**config.mk**
```make
export PLATFORM = ihp-sg13g2
export DESIGN_NAME = seg7_word_capture
export DESIGN_NICKNAME = d
export VERILOG_FILES = /design/src/rtl/seg7_word_capture_pkg.sv /design/src/rtl/seg7_glyph_decode.sv /design/src/rtl/seg7_word_capture.sv
export SDC_FILE = /design/constraint.sdc
export NUM_CORES = 1
export LEC_CHECK = 0
export BUFFER_PORTS_ARGS = -buffer_cell sg13g2_buf_2
export CAP_MARGIN = 20
export CELL_PAD_IN_SITES_DETAIL_PLACEMENT = 1
export CELL_PAD_IN_SITES_GLOBAL_PLACEMENT = 1
export CORE_ASPECT_RATIO = 1.25
export CORE_MARGIN = 20
export CORE_UTILIZATION = 40
export DETAILED_ROUTE_END_ITERATION = 8
export HOLD_SLACK_MARGIN = 0.15
export PLACE_DENSITY_LB_ADDON = 0.15
export SKIP_LAST_GASP = 1
export SLEW_MARGIN = 30
export SYNTH_ARGS = -nofsm -noshare
export SYNTH_HDL_FRONTEND = slang
export SYNTH_SLANG_ARGS = --single-unit
```
**constraint.sdc**
```tcl
create_clock -name clk -period 1.9 [get_ports clk]
set_input_delay 0.285 -clock clk [delete_from_list [all_inputs] [get_ports clk]]
set_output_delay 0.285 -clock clk [all_outputs]
set_load 0.1 [all_outputs]
```
**src/rtl/seg7_word_capture_pkg.sv**
```systemverilog
// Shared seven-segment definitions: capture FSM states, glyph table and blank pattern.
// The SevenSeg encoder and the word-capture decoder both import this package.
package seg7_word_capture_pkg;

   typedef enum logic [1:0] {
      IDLE  = 2'd0,
      TRACK = 2'd1,
      HOLD  = 2'd2
   } cap_state_e;

   localparam logic [6:0] SEG_BLANK = 7'h7F;

   // Active-low patterns, bit0=a .. bit6=g; entry k is the glyph for nibble k.
   localparam logic [15:0][6:0] GLYPHS = {
      7'h0E, 7'h06, 7'h21, 7'h46, 7'h03, 7'h08, 7'h10, 7'h00,
      7'h78, 7'h02, 7'h12, 7'h19, 7'h30, 7'h24, 7'h79, 7'h40
   };

   function automatic logic is_onehot8(input logic [7:0] v);
      return (v != 8'd0) && ((v & (v - 8'd1)) == 8'd0);
   endfunction

endpackage

```
**src/rtl/seg7_glyph_decode.sv**
```systemverilog
// Combinational glyph-to-nibble lookup; valid is low for any pattern not in the table.
module seg7_glyph_decode
   import seg7_word_capture_pkg::*;
(
   input  logic [6:0] pattern,
   output logic [3:0] nibble,
   output logic       valid
);

   always_comb begin
      nibble = 4'd0;
      valid  = 1'b0;
      for (int k = 0; k < 16; k++) begin
         if (pattern == GLYPHS[k]) begin
            nibble = 4'(k);
            valid  = 1'b1;
         end
      end
   end

endmodule

```
**src/rtl/seg7_word_capture.sv**
```systemverilog
// Reassembles a 32-bit word from a multiplexed seven-segment scan by capturing each
// digit once it has been stable for STABLE_CYCLES samples.
//
// state | meaning
// IDLE  | disabled or just reset; counter and frame mask held clear
// TRACK | counting consecutive identical one-hot samples toward a capture
// HOLD  | digit captured; wait for the scan to move before tracking again
module seg7_word_capture
   import seg7_word_capture_pkg::*;
#(
   parameter int unsigned STABLE_CYCLES = 4
) (
   input  logic        clk,
   input  logic        rst_n,
   input  logic        en,
   input  logic [6:0]  seg_in,
   input  logic [7:0]  dig_sel,
   output logic [31:0] word_out,
   output logic        word_valid,
   output logic        err,
   output logic [7:0]  digit_mask
);

   localparam logic [3:0] STABLE = 4'(STABLE_CYCLES);

   cap_state_e  state_q;
   logic [3:0]  cnt_q, cnt_d;
   logic [6:0]  seg_q;
   logic [7:0]  sel_q;
   logic [31:0] shadow_q, shadow_d;
   logic [31:0] word_q;
   logic        valid_q, err_q;
   logic [7:0]  mask_q, mask_d;
   logic        pair_same, sel_onehot;
   logic [3:0]  glyph_nibble;
   logic        glyph_valid;

   seg7_glyph_decode u_decode (
      .pattern (seg_q),
      .nibble  (glyph_nibble),
      .valid   (glyph_valid)
   );

   assign pair_same  = (seg_in == seg_q) && (dig_sel == sel_q);
   assign sel_onehot = is_onehot8(sel_q);
   assign cnt_d      = (cnt_q == 4'hF) ? cnt_q : cnt_q + 4'd1;
   assign mask_d     = mask_q | sel_q;

   always_comb begin
      shadow_d = shadow_q;
      for (int i = 0; i < 8; i++) begin
         if (sel_q[i]) shadow_d[4*i +: 4] = glyph_nibble;
      end
   end

   always_ff @(posedge clk or negedge rst_n) begin
      if (!rst_n) begin
         state_q  <= IDLE;
         cnt_q    <= 4'd0;
         seg_q    <= SEG_BLANK;
         sel_q    <= 8'h00;
         shadow_q <= 32'h0;
         word_q   <= 32'h0;
         valid_q  <= 1'b0;
         err_q    <= 1'b0;
         mask_q   <= 8'h00;
      end else begin
         seg_q   <= seg_in;
         sel_q   <= dig_sel;
         valid_q <= 1'b0;
         err_q   <= 1'b0;
         if (!en) begin
            state_q <= IDLE;
            cnt_q   <= 4'd0;
            mask_q  <= 8'h00;
         end else begin
            case (state_q)
               IDLE: begin
                  state_q <= TRACK;
                  cnt_q   <= 4'd0;
                  mask_q  <= 8'h00;
               end
               TRACK: begin
                  if (pair_same && sel_onehot) begin
                     cnt_q <= cnt_d;
                     if (cnt_d == STABLE) begin
                        state_q <= HOLD;
                        if (glyph_valid) begin
                           shadow_q <= shadow_d;
                           // Completing the frame publishes the word including this nibble.
                           if (mask_d == 8'hFF) begin
                              word_q  <= shadow_d;
                              valid_q <= 1'b1;
                              mask_q  <= 8'h00;
                           end else begin
                              mask_q <= mask_d;
                           end
                        end else begin
                           err_q  <= 1'b1;
                           mask_q <= 8'h00;
                        end
                     end
                  end else begin
                     cnt_q <= 4'd0;
                  end
               end
               HOLD: begin
                  if (!pair_same) begin
                     state_q <= TRACK;
                     cnt_q   <= 4'd0;
                  end
               end
               default: state_q <= IDLE;
            endcase
         end
      end
   end

   assign word_out   = word_q;
   assign word_valid = valid_q;
   assign err        = err_q;
   assign digit_mask = mask_q;

endmodule

```
==> flow_metrics.env, run 1 <==
export IMPL_status="finished with violations"
export IMPL_violations="max-fanout violations"
export IMPL_gr_total_overflow=0
export IMPL_cpLargestDelayFamily="buffers and inverters"
export IMPL_antennaDiodeCount=0
export IMPL_cp_slowest_cell="dlygate4sd3_1"
export IMPL_synthMuxAreaShare_pct=14.68
export IMPL_setup_viol=0
export IMPL_ir_worst_vdd_v=0.009863
export IMPL_dieArea_mm2=0.03586
export IMPL_insertion_delay_ns=0.30
export IMPL_ys_ff_latch=95
export IMPL_worstSetupStartpointType="primary input"
export IMPL_final_cell_area_mm2=0.01043
export IMPL_top_level_ports=60
export IMPL_ys_warnings_count=1
export IMPL_ys_flop_type="dfrbpq_1"
export IMPL_syn_inst=449
export IMPL_fin_crit_sh_pct=94.53
export IMPL_hold_start="en"
export IMPL_drive_gt1_share_pct=18.94
export IMPL_synth_comb_area_leader="simple AND/OR/NAND/NOR gates"
export IMPL_drv_fanout=1
export IMPL_die_x_um=173.4
export IMPL_post_route_drc_count=0
export IMPL_grt_start_max_net_pins=17
export IMPL_endpoint_kind="flip-flop"
export IMPL_fin_skew_ns=0.006342
export IMPL_slew_headroom_pct=70.65
export IMPL_post_cts_resized=0
export IMPL_cts_buffers=17
export IMPL_syn_num_nets=467
export IMPL_port_buffers=59
export IMPL_grt_pass1_wl_um=25910
export IMPL_rsz0062_at_grt="no"
export IMPL_start_util_pct=41.19
export IMPL_wire_per_inst_um=29.39
export IMPL_cpMostUsedCell="buf_2"
export IMPL_via_per_inst=6.142
export IMPL_clk_path_buf_depth=2
export IMPL_place_gp_congestion=0.5147
export IMPL_cts_htree_levels=4
export IMPL_initialDrtViolationCount=89
export IMPL_synth_compound_area_share_pct=6.990
export IMPL_cts_clk_slew_worst_paths_ns=0.03
export IMPL_synth_top_area_share_pct=52.28
export IMPL_drtPass1Iterations=4
export IMPL_cap_violations=0
export IMPL_cp_num_buf_inv=4
export IMPL_cp_required_ns=2.08
export IMPL_core_mm2=0.02161
export IMPL_grt_pass1_vias=3818
export IMPL_place_area_mm2=0.009384
export IMPL_synthXorXnorAreaFrac_pct=2.772
export IMPL_hold_violations=0
export IMPL_critical_path_class="in -> reg"
export IMPL_cts_sinks=95
export IMPL_top_layer="Metal4"
export IMPL_tap_cells=0
export IMPL_syn_to_final_growth_pct=17.22
export IMPL_nNetsFinal=584
export IMPL_crit_chain="dlygate4sd3_1, buf_2, xnor2_1, nand4_1, nor3_2, o21ai_1, nor4_2, buf_8, buf_2, mux2_1"
export IMPL_dp_hpwl_um=13070
export IMPL_avgSynthCellArea_um2=19.83
export IMPL_synth_simple_area_share_pct=16.35
export IMPL_powerDensity_mw_per_mm2=464.4
export IMPL_rows=43
export IMPL_routed_via_count=3470
export IMPL_layout_min_cycle_time_ns=1.796
export IMPL_metal2Wirelength_um=9498
export IMPL_synth_cell_types=35
export IMPL_hp_class="in -> reg"
export IMPL_reg2reg_from="seg_q[4]$_DFF_PN1_"
export IMPL_wl_metal3_um=7046
export IMPL_setup_tns_ns=0
export IMPL_die_h_um=206.8
export IMPL_wirelength_um=16600
export IMPL_crit_start="dig_sel[7]"
export IMPL_synth_top_area_cell="dfrbpq_1"
export IMPL_synthTopCellsByArea="dfrbpq_1 52%, mux2_1 15%, nor2_1 4.2%, a21oi_1 3.7%, nor4_2 2.7%"
export IMPL_cts_tree="built"
export IMPL_worstMarginPinSlew_ns=0.7358
export IMPL_clock_fmax_mhz=556.8
export IMPL_antenna_found_initial=0
export IMPL_power_leakage_nw=715.0
export IMPL_slowest_delay_ns=0.36
export IMPL_clockRootBuffer="buf_8"
export IMPL_ant_nets=0
export IMPL_dr_wl_metal4_um=57
export IMPL_path_max_fanout=8
export IMPL_grtUsageTotal_pct=6.465
export IMPL_report_final_slew_viol_count=0
export IMPL_seq_area_frac_synth_pct=52.28
export IMPL_syn_area_mm2=0.008901
export IMPL_cp_arrival_ns=1.97
==> Yosys cell counts (2+ instances only) <==
master    number
a22oi_1        3
and2_1         7
o21ai_1        9
or2_1          5
a21o_1         4
buf_4          3
xor2_1         8
a221oi_1       9
nand3b_1       6
nor4_1         4
nor3_2         2
nand4_1       12
nor2_1        51
inv_1         19
buf_1         16
mux2_1        72
and3_1         3
buf_8         10
nor4_2        11
nor3_1         6
nand3_1        7
dfrbpq_1      95
buf_2          8
xnor2_1        9
or3_1          2
nand2b_1       7
nor2b_1        4
nand2_1       15
a21oi_1       36
==> worst register-to-register path, stage delays in order, from the launching register on <==
cell and delay, ns:
dfrbpq_1 0.26, buf_1 0.17, xor2_1 0.14, nand3_1 0.11, a21oi_1 0.16, nor4_2 0.12
nor4_2 0.20, buf_8 0.14, buf_2 0.15, mux2_1 0.19
==> stage by stage <==
step | setup slack, ns | util [%] | total power [W] | std cells | hold slack, ns
3_3_place_gp | 0.1324 | 43.42 | 0.003006 | 526 | 0.3078
6_report | 0.1040 | 48.28 | 0.004846 | 565 | 0.1852
4_1_cts | 0.06798 | 48.05 | 0.004885 | 559 | 0.1664
5_1_grt | 0.002724 | 48.28 | 0.004985 | 565 | 0.1798
2_1_floorplan | 0.2550 | - | 0.002928 | 449 | 0.2913
3_5_place_dp | 0.1291 | 43.42 | 0.003011 | 526 | 0.3104
==> power breakdown <==
part	switching [W]	internal (W)
sequential	0.0000223	0.00272
combinational	0.000163	0.0000961
clock	0.000582	0.00126
==> repair_timing <==
item,CTS,global route
hold buffers,15,0
endpoints found under the hold margin,15,0
setup buffers,0,6
setup endpoints to repair,0,30
==> path summary, 6_finish.rpt <==
path,cells after the start,slack (ns),end
min in group asynchronous,1,0.23,cnt_q[0]$_DFFE_PN0P_
setup / recovery,10,0.10,word_out[18]$_DFFE_PN0P_
max in group asynchronous,3,1.13,seg_q[2]$_DFF_PN1_
hold / removal,3,0.19,state_q[0]$_DFFE_PN0P_
setup reg to reg,9,0.13,word_out[18]$_DFFE_PN0P_
hold reg to reg,1,0.31,word_out[20]$_DFFE_PN0P_
==> cell type report <==
cell class	instances	area [um2]
Timing Repair Buffer	136	1292
Clock inverter	1	5.443
Multi-Input combinational cell	297	3631
Fill cell	1402	11180
Inverter	19	103.4
Sequential cell	95	4654
Clock buffer	17	749.3
==> layer usage <==
metal   track usage, %  vias to the layer above
Metal3           9.972                       18
Metal5               0                        -
Metal4               0                        0
Metal2           16.76                     1583
Metal1               -                     1869
==> logic make-up after synthesis <==
group,count (synthesis)
AO/OA/AOI/OAI,61
XOR/XNOR,17
multiplexers,72
flip-flops,95
buffers and inverters,57
AND/OR/NAND/NOR,147
==> flip-flops by register name (all words and copies together), names as in the netlist <==
signal / cells
word_out: 32
sel_q: 8
digit_mask: 8
cnt_q: 4
seg_q: 7
shadow_q: 32
word_valid: 1
err: 1
state_q: 2
==> placed cells by master, fill, tap and decap left out, types with 3 or more instances in the layout <==
cell           instances
nand3_1                7
and3_1                 3
buf_1                 47
xnor2_1                9
nand2_1               15
nand3b_1               6
o21ai_1                9
dlygate4sd3_1         15
dfrbpq_1              95
inv_1                 20
nand4_1               12
a22oi_1                3
mux2_1                72
xor2_1                 8
nor4_1                 4
a21o_1                 4
buf_8                  3
a21oi_1               36
buf_2                 71
nor2b_1                4
nand2b_1               7
or2_1                  5
nor4_2                11
nor3_1                 6
a221oi_1               9
buf_16                16
and2_1                 7
nor2_1                51
Note: power is estimated with default switching activity, not from simulation.
==> inputs of run 2 (changes only) <==
--- a/config.mk
+++ b/config.mk
@@ -11,7 +11,7 @@
 export CELL_PAD_IN_SITES_GLOBAL_PLACEMENT = 1
 export CORE_ASPECT_RATIO = 1.25
 export CORE_MARGIN = 20
-export CORE_UTILIZATION = 40
+export CORE_UTILIZATION = 48
 export DETAILED_ROUTE_END_ITERATION = 8
 export HOLD_SLACK_MARGIN = 0.15
 export PLACE_DENSITY_LB_ADDON = 0.15
==> run 2 against run 1 <==
The run still ends with max-fanout violations unresolved. Setup slack better by 0.0047 ns. Clock skew is 0.0027 ns lower. Sequential cell count stayed put. Maximum frequency is 0.26% higher. Highest routed layer unchanged. Sequential share of layout area is 0.062 points higher. Via count is 0.63% higher. Wire length is 1.4% higher. Global-route usage is 1.1 points higher.
==> flow_metrics.env, run 2 (synthesis results as in run 1) <==
export IMPL_grt_pass1_vias=3798
export IMPL_power_leakage_nw=489.4
export IMPL_grt_start_max_net_pins=17
export IMPL_antenna_found_initial=0
export IMPL_via_per_inst=6.170
export IMPL_drive_gt1_share_pct=18.20
export IMPL_hp_class="in -> reg"
export IMPL_fin_crit_sh_pct=94.28
export IMPL_cpMostUsedCell="buf_2"
export IMPL_violations="max-fanout violations"
export IMPL_cp_num_buf_inv=5
export IMPL_clockRootBuffer="buf_8"
export IMPL_drv_fanout=1
export IMPL_dp_hpwl_um=13060
export IMPL_worstMarginPinSlew_ns=0.7078
export IMPL_place_gp_congestion=0.5044
export IMPL_report_final_slew_viol_count=0
export IMPL_rsz0062_at_grt="no"
export IMPL_cts_buffers=17
export IMPL_dr_wl_metal4_um=309
export IMPL_tap_cells=0
export IMPL_cts_tree="built"
export IMPL_pre_cts_slack_ns=0.05228
export IMPL_path_max_fanout=8
export IMPL_die_h_um=192.3
export IMPL_core_mm2=0.01790
export IMPL_wl_metal3_um=6602
export IMPL_layout_min_cycle_time_ns=1.791
export IMPL_whs_ns=0.1765
export IMPL_wire_per_inst_um=29.74
export IMPL_internal_power_w=0.004078
export IMPL_clock_fmax_mhz=558.2
export IMPL_worstSetupStartpointType="primary input"
export IMPL_grtUsageTotal_pct=7.587
export IMPL_clkPwrFrac_pct=38.0
export IMPL_gr_total_overflow=0
export IMPL_setup_viol=0
export IMPL_critical_path_class="in -> reg"
export IMPL_start_util_pct=49.72
export IMPL_clk_path_buf_depth=2
export IMPL_endpoint_kind="flip-flop"
export IMPL_cp_arrival_ns=1.97
export IMPL_nNetsFinal=585
export IMPL_cts_clk_slew_worst_paths_ns=0.03
export IMPL_cts_sinks=95
export IMPL_dieArea_mm2=0.03111
export IMPL_insertion_delay_ns=0.30
export IMPL_final_cell_mix="95 x dfrbpq_1, 72 x mux2_1, 68 x buf_2"
export IMPL_powerDensity_mw_per_mm2=464.7
export IMPL_syn_to_final_growth_pct=17.06
export IMPL_routed_via_count=3492
export IMPL_hold_depth=3
export IMPL_grt_pass1_wl_um=26270
export IMPL_drtPass1Iterations=4
export IMPL_worstRegToRegCells=10
export IMPL_rows=39
export IMPL_fin_skew_ns=0.003655
export IMPL_post_route_drc_count=0
export IMPL_final_common_cell="dfrbpq_1"
export IMPL_p_switching_w=0.0007634
export IMPL_wirelength_um=16840
export IMPL_power_frac_comb_pct=5.4
export IMPL_top_level_ports=60
export IMPL_slowest_delay_ns=0.37
export IMPL_cp_required_ns=2.08
export IMPL_setup_tns_ns=0
export IMPL_antennaDiodeCount=0
export IMPL_port_buffers=59
export IMPL_cp_slowest_cell="dlygate4sd3_1"
export IMPL_setup_slack_ns=0.1087
export IMPL_cts_htree_levels=4
export IMPL_slew_headroom_pct=71.77
export IMPL_hold_violations=0
export IMPL_cpLargestDelayFamily="buffers and inverters"
export IMPL_metal2Wirelength_um=9923
export IMPL_crit_chain="dlygate4sd3_1, buf_2, xnor2_1, nand4_1, nor3_2, o21ai_1, buf_4, nor4_2, buf_8, buf_2, mux2_1"
export IMPL_cap_violations=0
export IMPL_seqPwrFrac_pct=56.7
export IMPL_ir_worst_vdd_v=0.01097
export IMPL_die_x_um=161.8
export IMPL_status="finished with violations"
export IMPL_swShare_pct=15.77
export IMPL_path_depth=11
export IMPL_initialDrtViolationCount=154
export IMPL_ant_nets=0
-- run 2: cell count changes in the layout (fill, tap and decap cells not counted) --
cell and change:
buf_1 +5, buf_2 -3, buf_8 -1
-- run 2: power groups by stage --
| stage | Combinational (W) | Sequential (W) | Clock [W] |
|---|---|---|---|
| 6_report | 0.000260 | 0.00274 | 0.00184 |
| 5_1_grt | 0.000287 | 0.00275 | 0.00195 |
| 4_1_cts | 0.000261 | 0.00274 | 0.00187 |
| 3_5_place_dp | 0.000241 | 0.00277 | 0 |
| 3_3_place_gp | 0.000235 | 0.00277 | 0 |
| 2_1_floorplan | 0.000141 | 0.00279 | 0 |
-- run 2: layer usage --
layer	global-route usage [%]	up-vias	share of wire, %
Metal1	-	1872	-
Metal2	21.21	1578	59
Metal3	10.49	42	39
Metal4	0	0	1.8
Metal5	0	-	0
-- run 2: cell type report --
| cell class | count | area (um2) |
|---|---|---|
| repair buffers | 137 | 1277 |
| clock inverters | 1 | 5.443 |
| fillers | 1081 | 7483 |
| clock buffers | 17 | 749.3 |
| multi-input cells | 297 | 3631 |
| inverters | 19 | 103.4 |
| flip-flops and latches | 95 | 4654 |
-- run 2: path summary, 6_finish.rpt --
check | start | endpoint | slack [ns]
worst max-delay path | dig_sel[1] | word_out[13]$_DFFE_PN0P_ | 0.11
worst min-delay path | en | state_q[1]$_DFFE_PN0P_ | 0.18
worst max register to register | sel_q[1]$_DFF_PN0_ | word_out[13]$_DFFE_PN0P_ | 0.16
worst min register to register | word_out[10]$_DFFE_PN0P_ | word_out[10]$_DFFE_PN0P_ | 0.31
max in group asynchronous | rst_n | shadow_q[22]$_DFFE_PN0P_ | 1.08
min in group asynchronous | rst_n | digit_mask[0]$_DFFE_PN0P_ | 0.19
-- run 2: worst register-to-register path, delay by kind of cell, from the launching register on --
family | cells | stage delay [ns]
compound gates | 2 | 0.19
buf+inv | 4 | 0.51
mux | 1 | 0.19
flops | 1 | 0.18
simple gates | 3 | 0.57
-- run 2: timing repair --
action,in CTS,in global routing
hold buffers,15,0
setup endpoints to repair,0,59
hold endpoints to repair,15,0
setup buffers,0,5
gates resized for setup,0,0
-- run 2: metrics by stage --
stage	instance area [um2]	power [W]	utilization [%]	cells
2_1_floorplan	8901	0.002928	-	449
3_3_place_gp	9377	0.003002	52.38	528
3_5_place_dp	9377	0.003010	52.38	528
4_1_cts	10380	0.004877	57.96	561
5_1_grt	10420	0.004978	58.20	566
6_report	10420	0.004842	58.20	566
==> inputs of run 3 (changes only) <==
--- a/config.mk
+++ b/config.mk
@@ -7,14 +7,15 @@
 export LEC_CHECK = 0
 export BUFFER_PORTS_ARGS = -buffer_cell sg13g2_buf_2
 export CAP_MARGIN = 20
-export CELL_PAD_IN_SITES_DETAIL_PLACEMENT = 1
+export CELL_PAD_IN_SITES_DETAIL_PLACEMENT = 0
 export CELL_PAD_IN_SITES_GLOBAL_PLACEMENT = 1
 export CORE_ASPECT_RATIO = 1.25
 export CORE_MARGIN = 20
 export CORE_UTILIZATION = 48
 export DETAILED_ROUTE_END_ITERATION = 8
 export HOLD_SLACK_MARGIN = 0.15
-export PLACE_DENSITY_LB_ADDON = 0.15
+export PLACE_DENSITY = 0.92
+export SKIP_CTS_REPAIR_TIMING = 1
 export SKIP_LAST_GASP = 1
 export SLEW_MARGIN = 30
 export SYNTH_ARGS = -nofsm -noshare
==> run 3 against run 2 <==
Non-clock buffer count unchanged. Critical path type unchanged. Critical endpoint is now shadow_q[24]$_DFFE_PN0P_. Wire length down 5.9%. Via count up 4.2%. The flow still finishes with violations (max-fanout violations). Clock power about the same. Sequential cell count unchanged. Worst hold slack got worse by 0.0039 ns. Clock-buffer cell count unchanged. Register-to-register slack lost 0.05 ns. Die area stayed put. Cell area barely moved. Critical path depth unchanged.
==> flow_metrics.env, run 3 (synthesis results as in run 1) <==
export IMPL_status="finished with violations"
export IMPL_violations="max-fanout violations"
export IMPL_grt_start_max_net_pins=17
export IMPL_cap_violations=0
export IMPL_clock_fmax_mhz=551.0
export IMPL_nFillCells=908
export IMPL_syn_to_final_growth_pct=17.16
export IMPL_die_x_um=161.8
export IMPL_wire_per_inst_um=27.99
export IMPL_antennaDiodeCount=0
export IMPL_cts_sinks=95
export IMPL_endpoint_kind="flip-flop"
export IMPL_port_buffers=59
export IMPL_grt_pass1_wl_um=24520
export IMPL_seqCellArea_mm2=0.004654
export IMPL_nNetsFinal=585
export IMPL_via_per_inst=6.426
export IMPL_ir_worst_vdd_v=0.009669
export IMPL_core_mm2=0.01790
export IMPL_power_leakage_nw=540.7
export IMPL_worstSetupStartpointType="primary input"
export IMPL_insertion_delay_ns=0.30
export IMPL_setup_slack_ns=0.08502
export IMPL_tap_cells=0
export IMPL_antenna_found_initial=0
export IMPL_critical_path_class="in -> reg"
export IMPL_report_final_slew_viol_count=0
export IMPL_drive_gt1_share_pct=18.73
export IMPL_grtUsageTotal_pct=7.033
export IMPL_clk_path_buf_depth=2
export IMPL_grt_pass1_vias=3566
export IMPL_r2r_slack_ns=0.11
export IMPL_pre_cts_slack_ns=0.07238
export IMPL_cts_buffers=17
export IMPL_final_cell_mix="95 x dfrbpq_1, 72 x mux2_1, 70 x buf_2"
export IMPL_setup_tns_ns=0
export IMPL_cts_tree="built"
export IMPL_wirelength_um=15840
export IMPL_start_util_pct=49.72
export IMPL_setup_viol=0
export IMPL_rows=39
export IMPL_cp_required_ns=2.08
export IMPL_cpMostUsedCell="buf_2"
export IMPL_metal2Wirelength_um=8611
export IMPL_multi_input_area_mm2=0.003636
export IMPL_cts_htree_levels=4
export IMPL_cp_arrival_ns=1.99
export IMPL_initialDrtViolationCount=228
export IMPL_fin_skew_ns=0.005635
export IMPL_drv_fanout=1
export IMPL_hp_class="in -> reg"
export IMPL_die_h_um=192.3
export IMPL_powerDensity_mw_per_mm2=463.5
export IMPL_dp_hpwl_um=12170
export IMPL_top_level_ports=60
export IMPL_final_common_cell="dfrbpq_1"
export IMPL_layout_min_cycle_time_ns=1.815
export IMPL_wl_metal3_um=6625
export IMPL_hold_violations=0
export IMPL_routed_via_count=3637
export IMPL_post_route_drc_count=0
export IMPL_crit_chain="dlygate4sd3_1, buf_2, xnor2_1, nand3_1, nor3_2, o21ai_1, buf_1, buf_2, nor4_2, buf_2, mux2_1"
export IMPL_cts_clk_slew_worst_paths_ns=0.03
export IMPL_slew_headroom_pct=86.35
export IMPL_place_gp_congestion=0.5047
export IMPL_cp_slowest_cell="dlygate4sd3_1"
export IMPL_worstMarginPinSlew_ns=0.3422
export IMPL_clockRootBuffer="buf_8"
export IMPL_path_max_fanout=8
export IMPL_slowest_delay_ns=0.36
export IMPL_drtPass1Iterations=4
export IMPL_ant_nets=0
export IMPL_p_total_w=0.004833
export IMPL_fin_crit_sh_pct=95.53
export IMPL_dr_wl_metal4_um=607
export IMPL_gr_total_overflow=0
export IMPL_dieArea_mm2=0.03111
==> run 3: cell type report <==
| class | count | area share [%] |
|---|---|---|
| sequential | 95 | 44.62 |
| clock buffer | 17 | 7.185 |
| clock inverter | 1 | 0.05219 |
| timing repair buffer | 137 | 12.28 |
| inverter | 19 | 0.9916 |
| multi-input combinational | 297 | 34.86 |
==> run 3: power by group <==
group / internal, W / total (W) / switching [W]
Combinational: 0.0000978 / 0.000255 / 0.000157
Sequential: 0.00272 / 0.00275 / 0.0000255
Clock: 0.00126 / 0.00183 / 0.000571
Total: 0.00408 / 0.00483 / 0.000753
==> run 3: final timing paths <==
| path | from | to | cells after the start |
|---|---|---|---|
| max | dig_sel[2] | shadow_q[24]$_DFFE_PN0P_ | 11 |
| min | en | state_q[0]$_DFFE_PN0P_ | 3 |
| max reg2reg | sel_q[1]$_DFF_PN0_ | shadow_q[24]$_DFFE_PN0P_ | 9 |
| min reg2reg | shadow_q[3]$_DFFE_PN0P_ | shadow_q[3]$_DFFE_PN0P_ | 1 |
| max in group asynchronous | rst_n | cnt_q[2]$_DFFE_PN0P_ | 3 |
| min in group asynchronous | rst_n | digit_mask[0]$_DFFE_PN0P_ | 1 |
==> run 3: critical path: cells and delay by family <==
family          cells  cell delay, ns
buf+inv             5            0.84
mux                 1            0.17
simple gates        3            0.52
compound gates      1            0.11
xor+xnor            1            0.07
==> run 3: layer usage <==
metal	vias to the layer above	global-route usage (%)	share of wire, %
Metal5	-	0	0
Metal4	0	0.1478	3.8
Metal3	91	10.35	42
Metal2	1664	18.68	54
Metal1	1882	-	-
==> run 3: stage by stage <==
stage / instances / util [%] / hold slack (ns) / instance area [um2]
2_1_floorplan: 449 / - / 0.2913 / 8901
3_3_place_gp: 527 / 52.35 / 0.3072 / 9371
3_5_place_dp: 527 / 52.35 / 0.3085 / 9371
4_1_cts: 545 / 56.56 / 0.07339 / 10130
5_1_grt: 566 / 58.25 / 0.1534 / 10430
6_report: 566 / 58.25 / 0.1726 / 10430
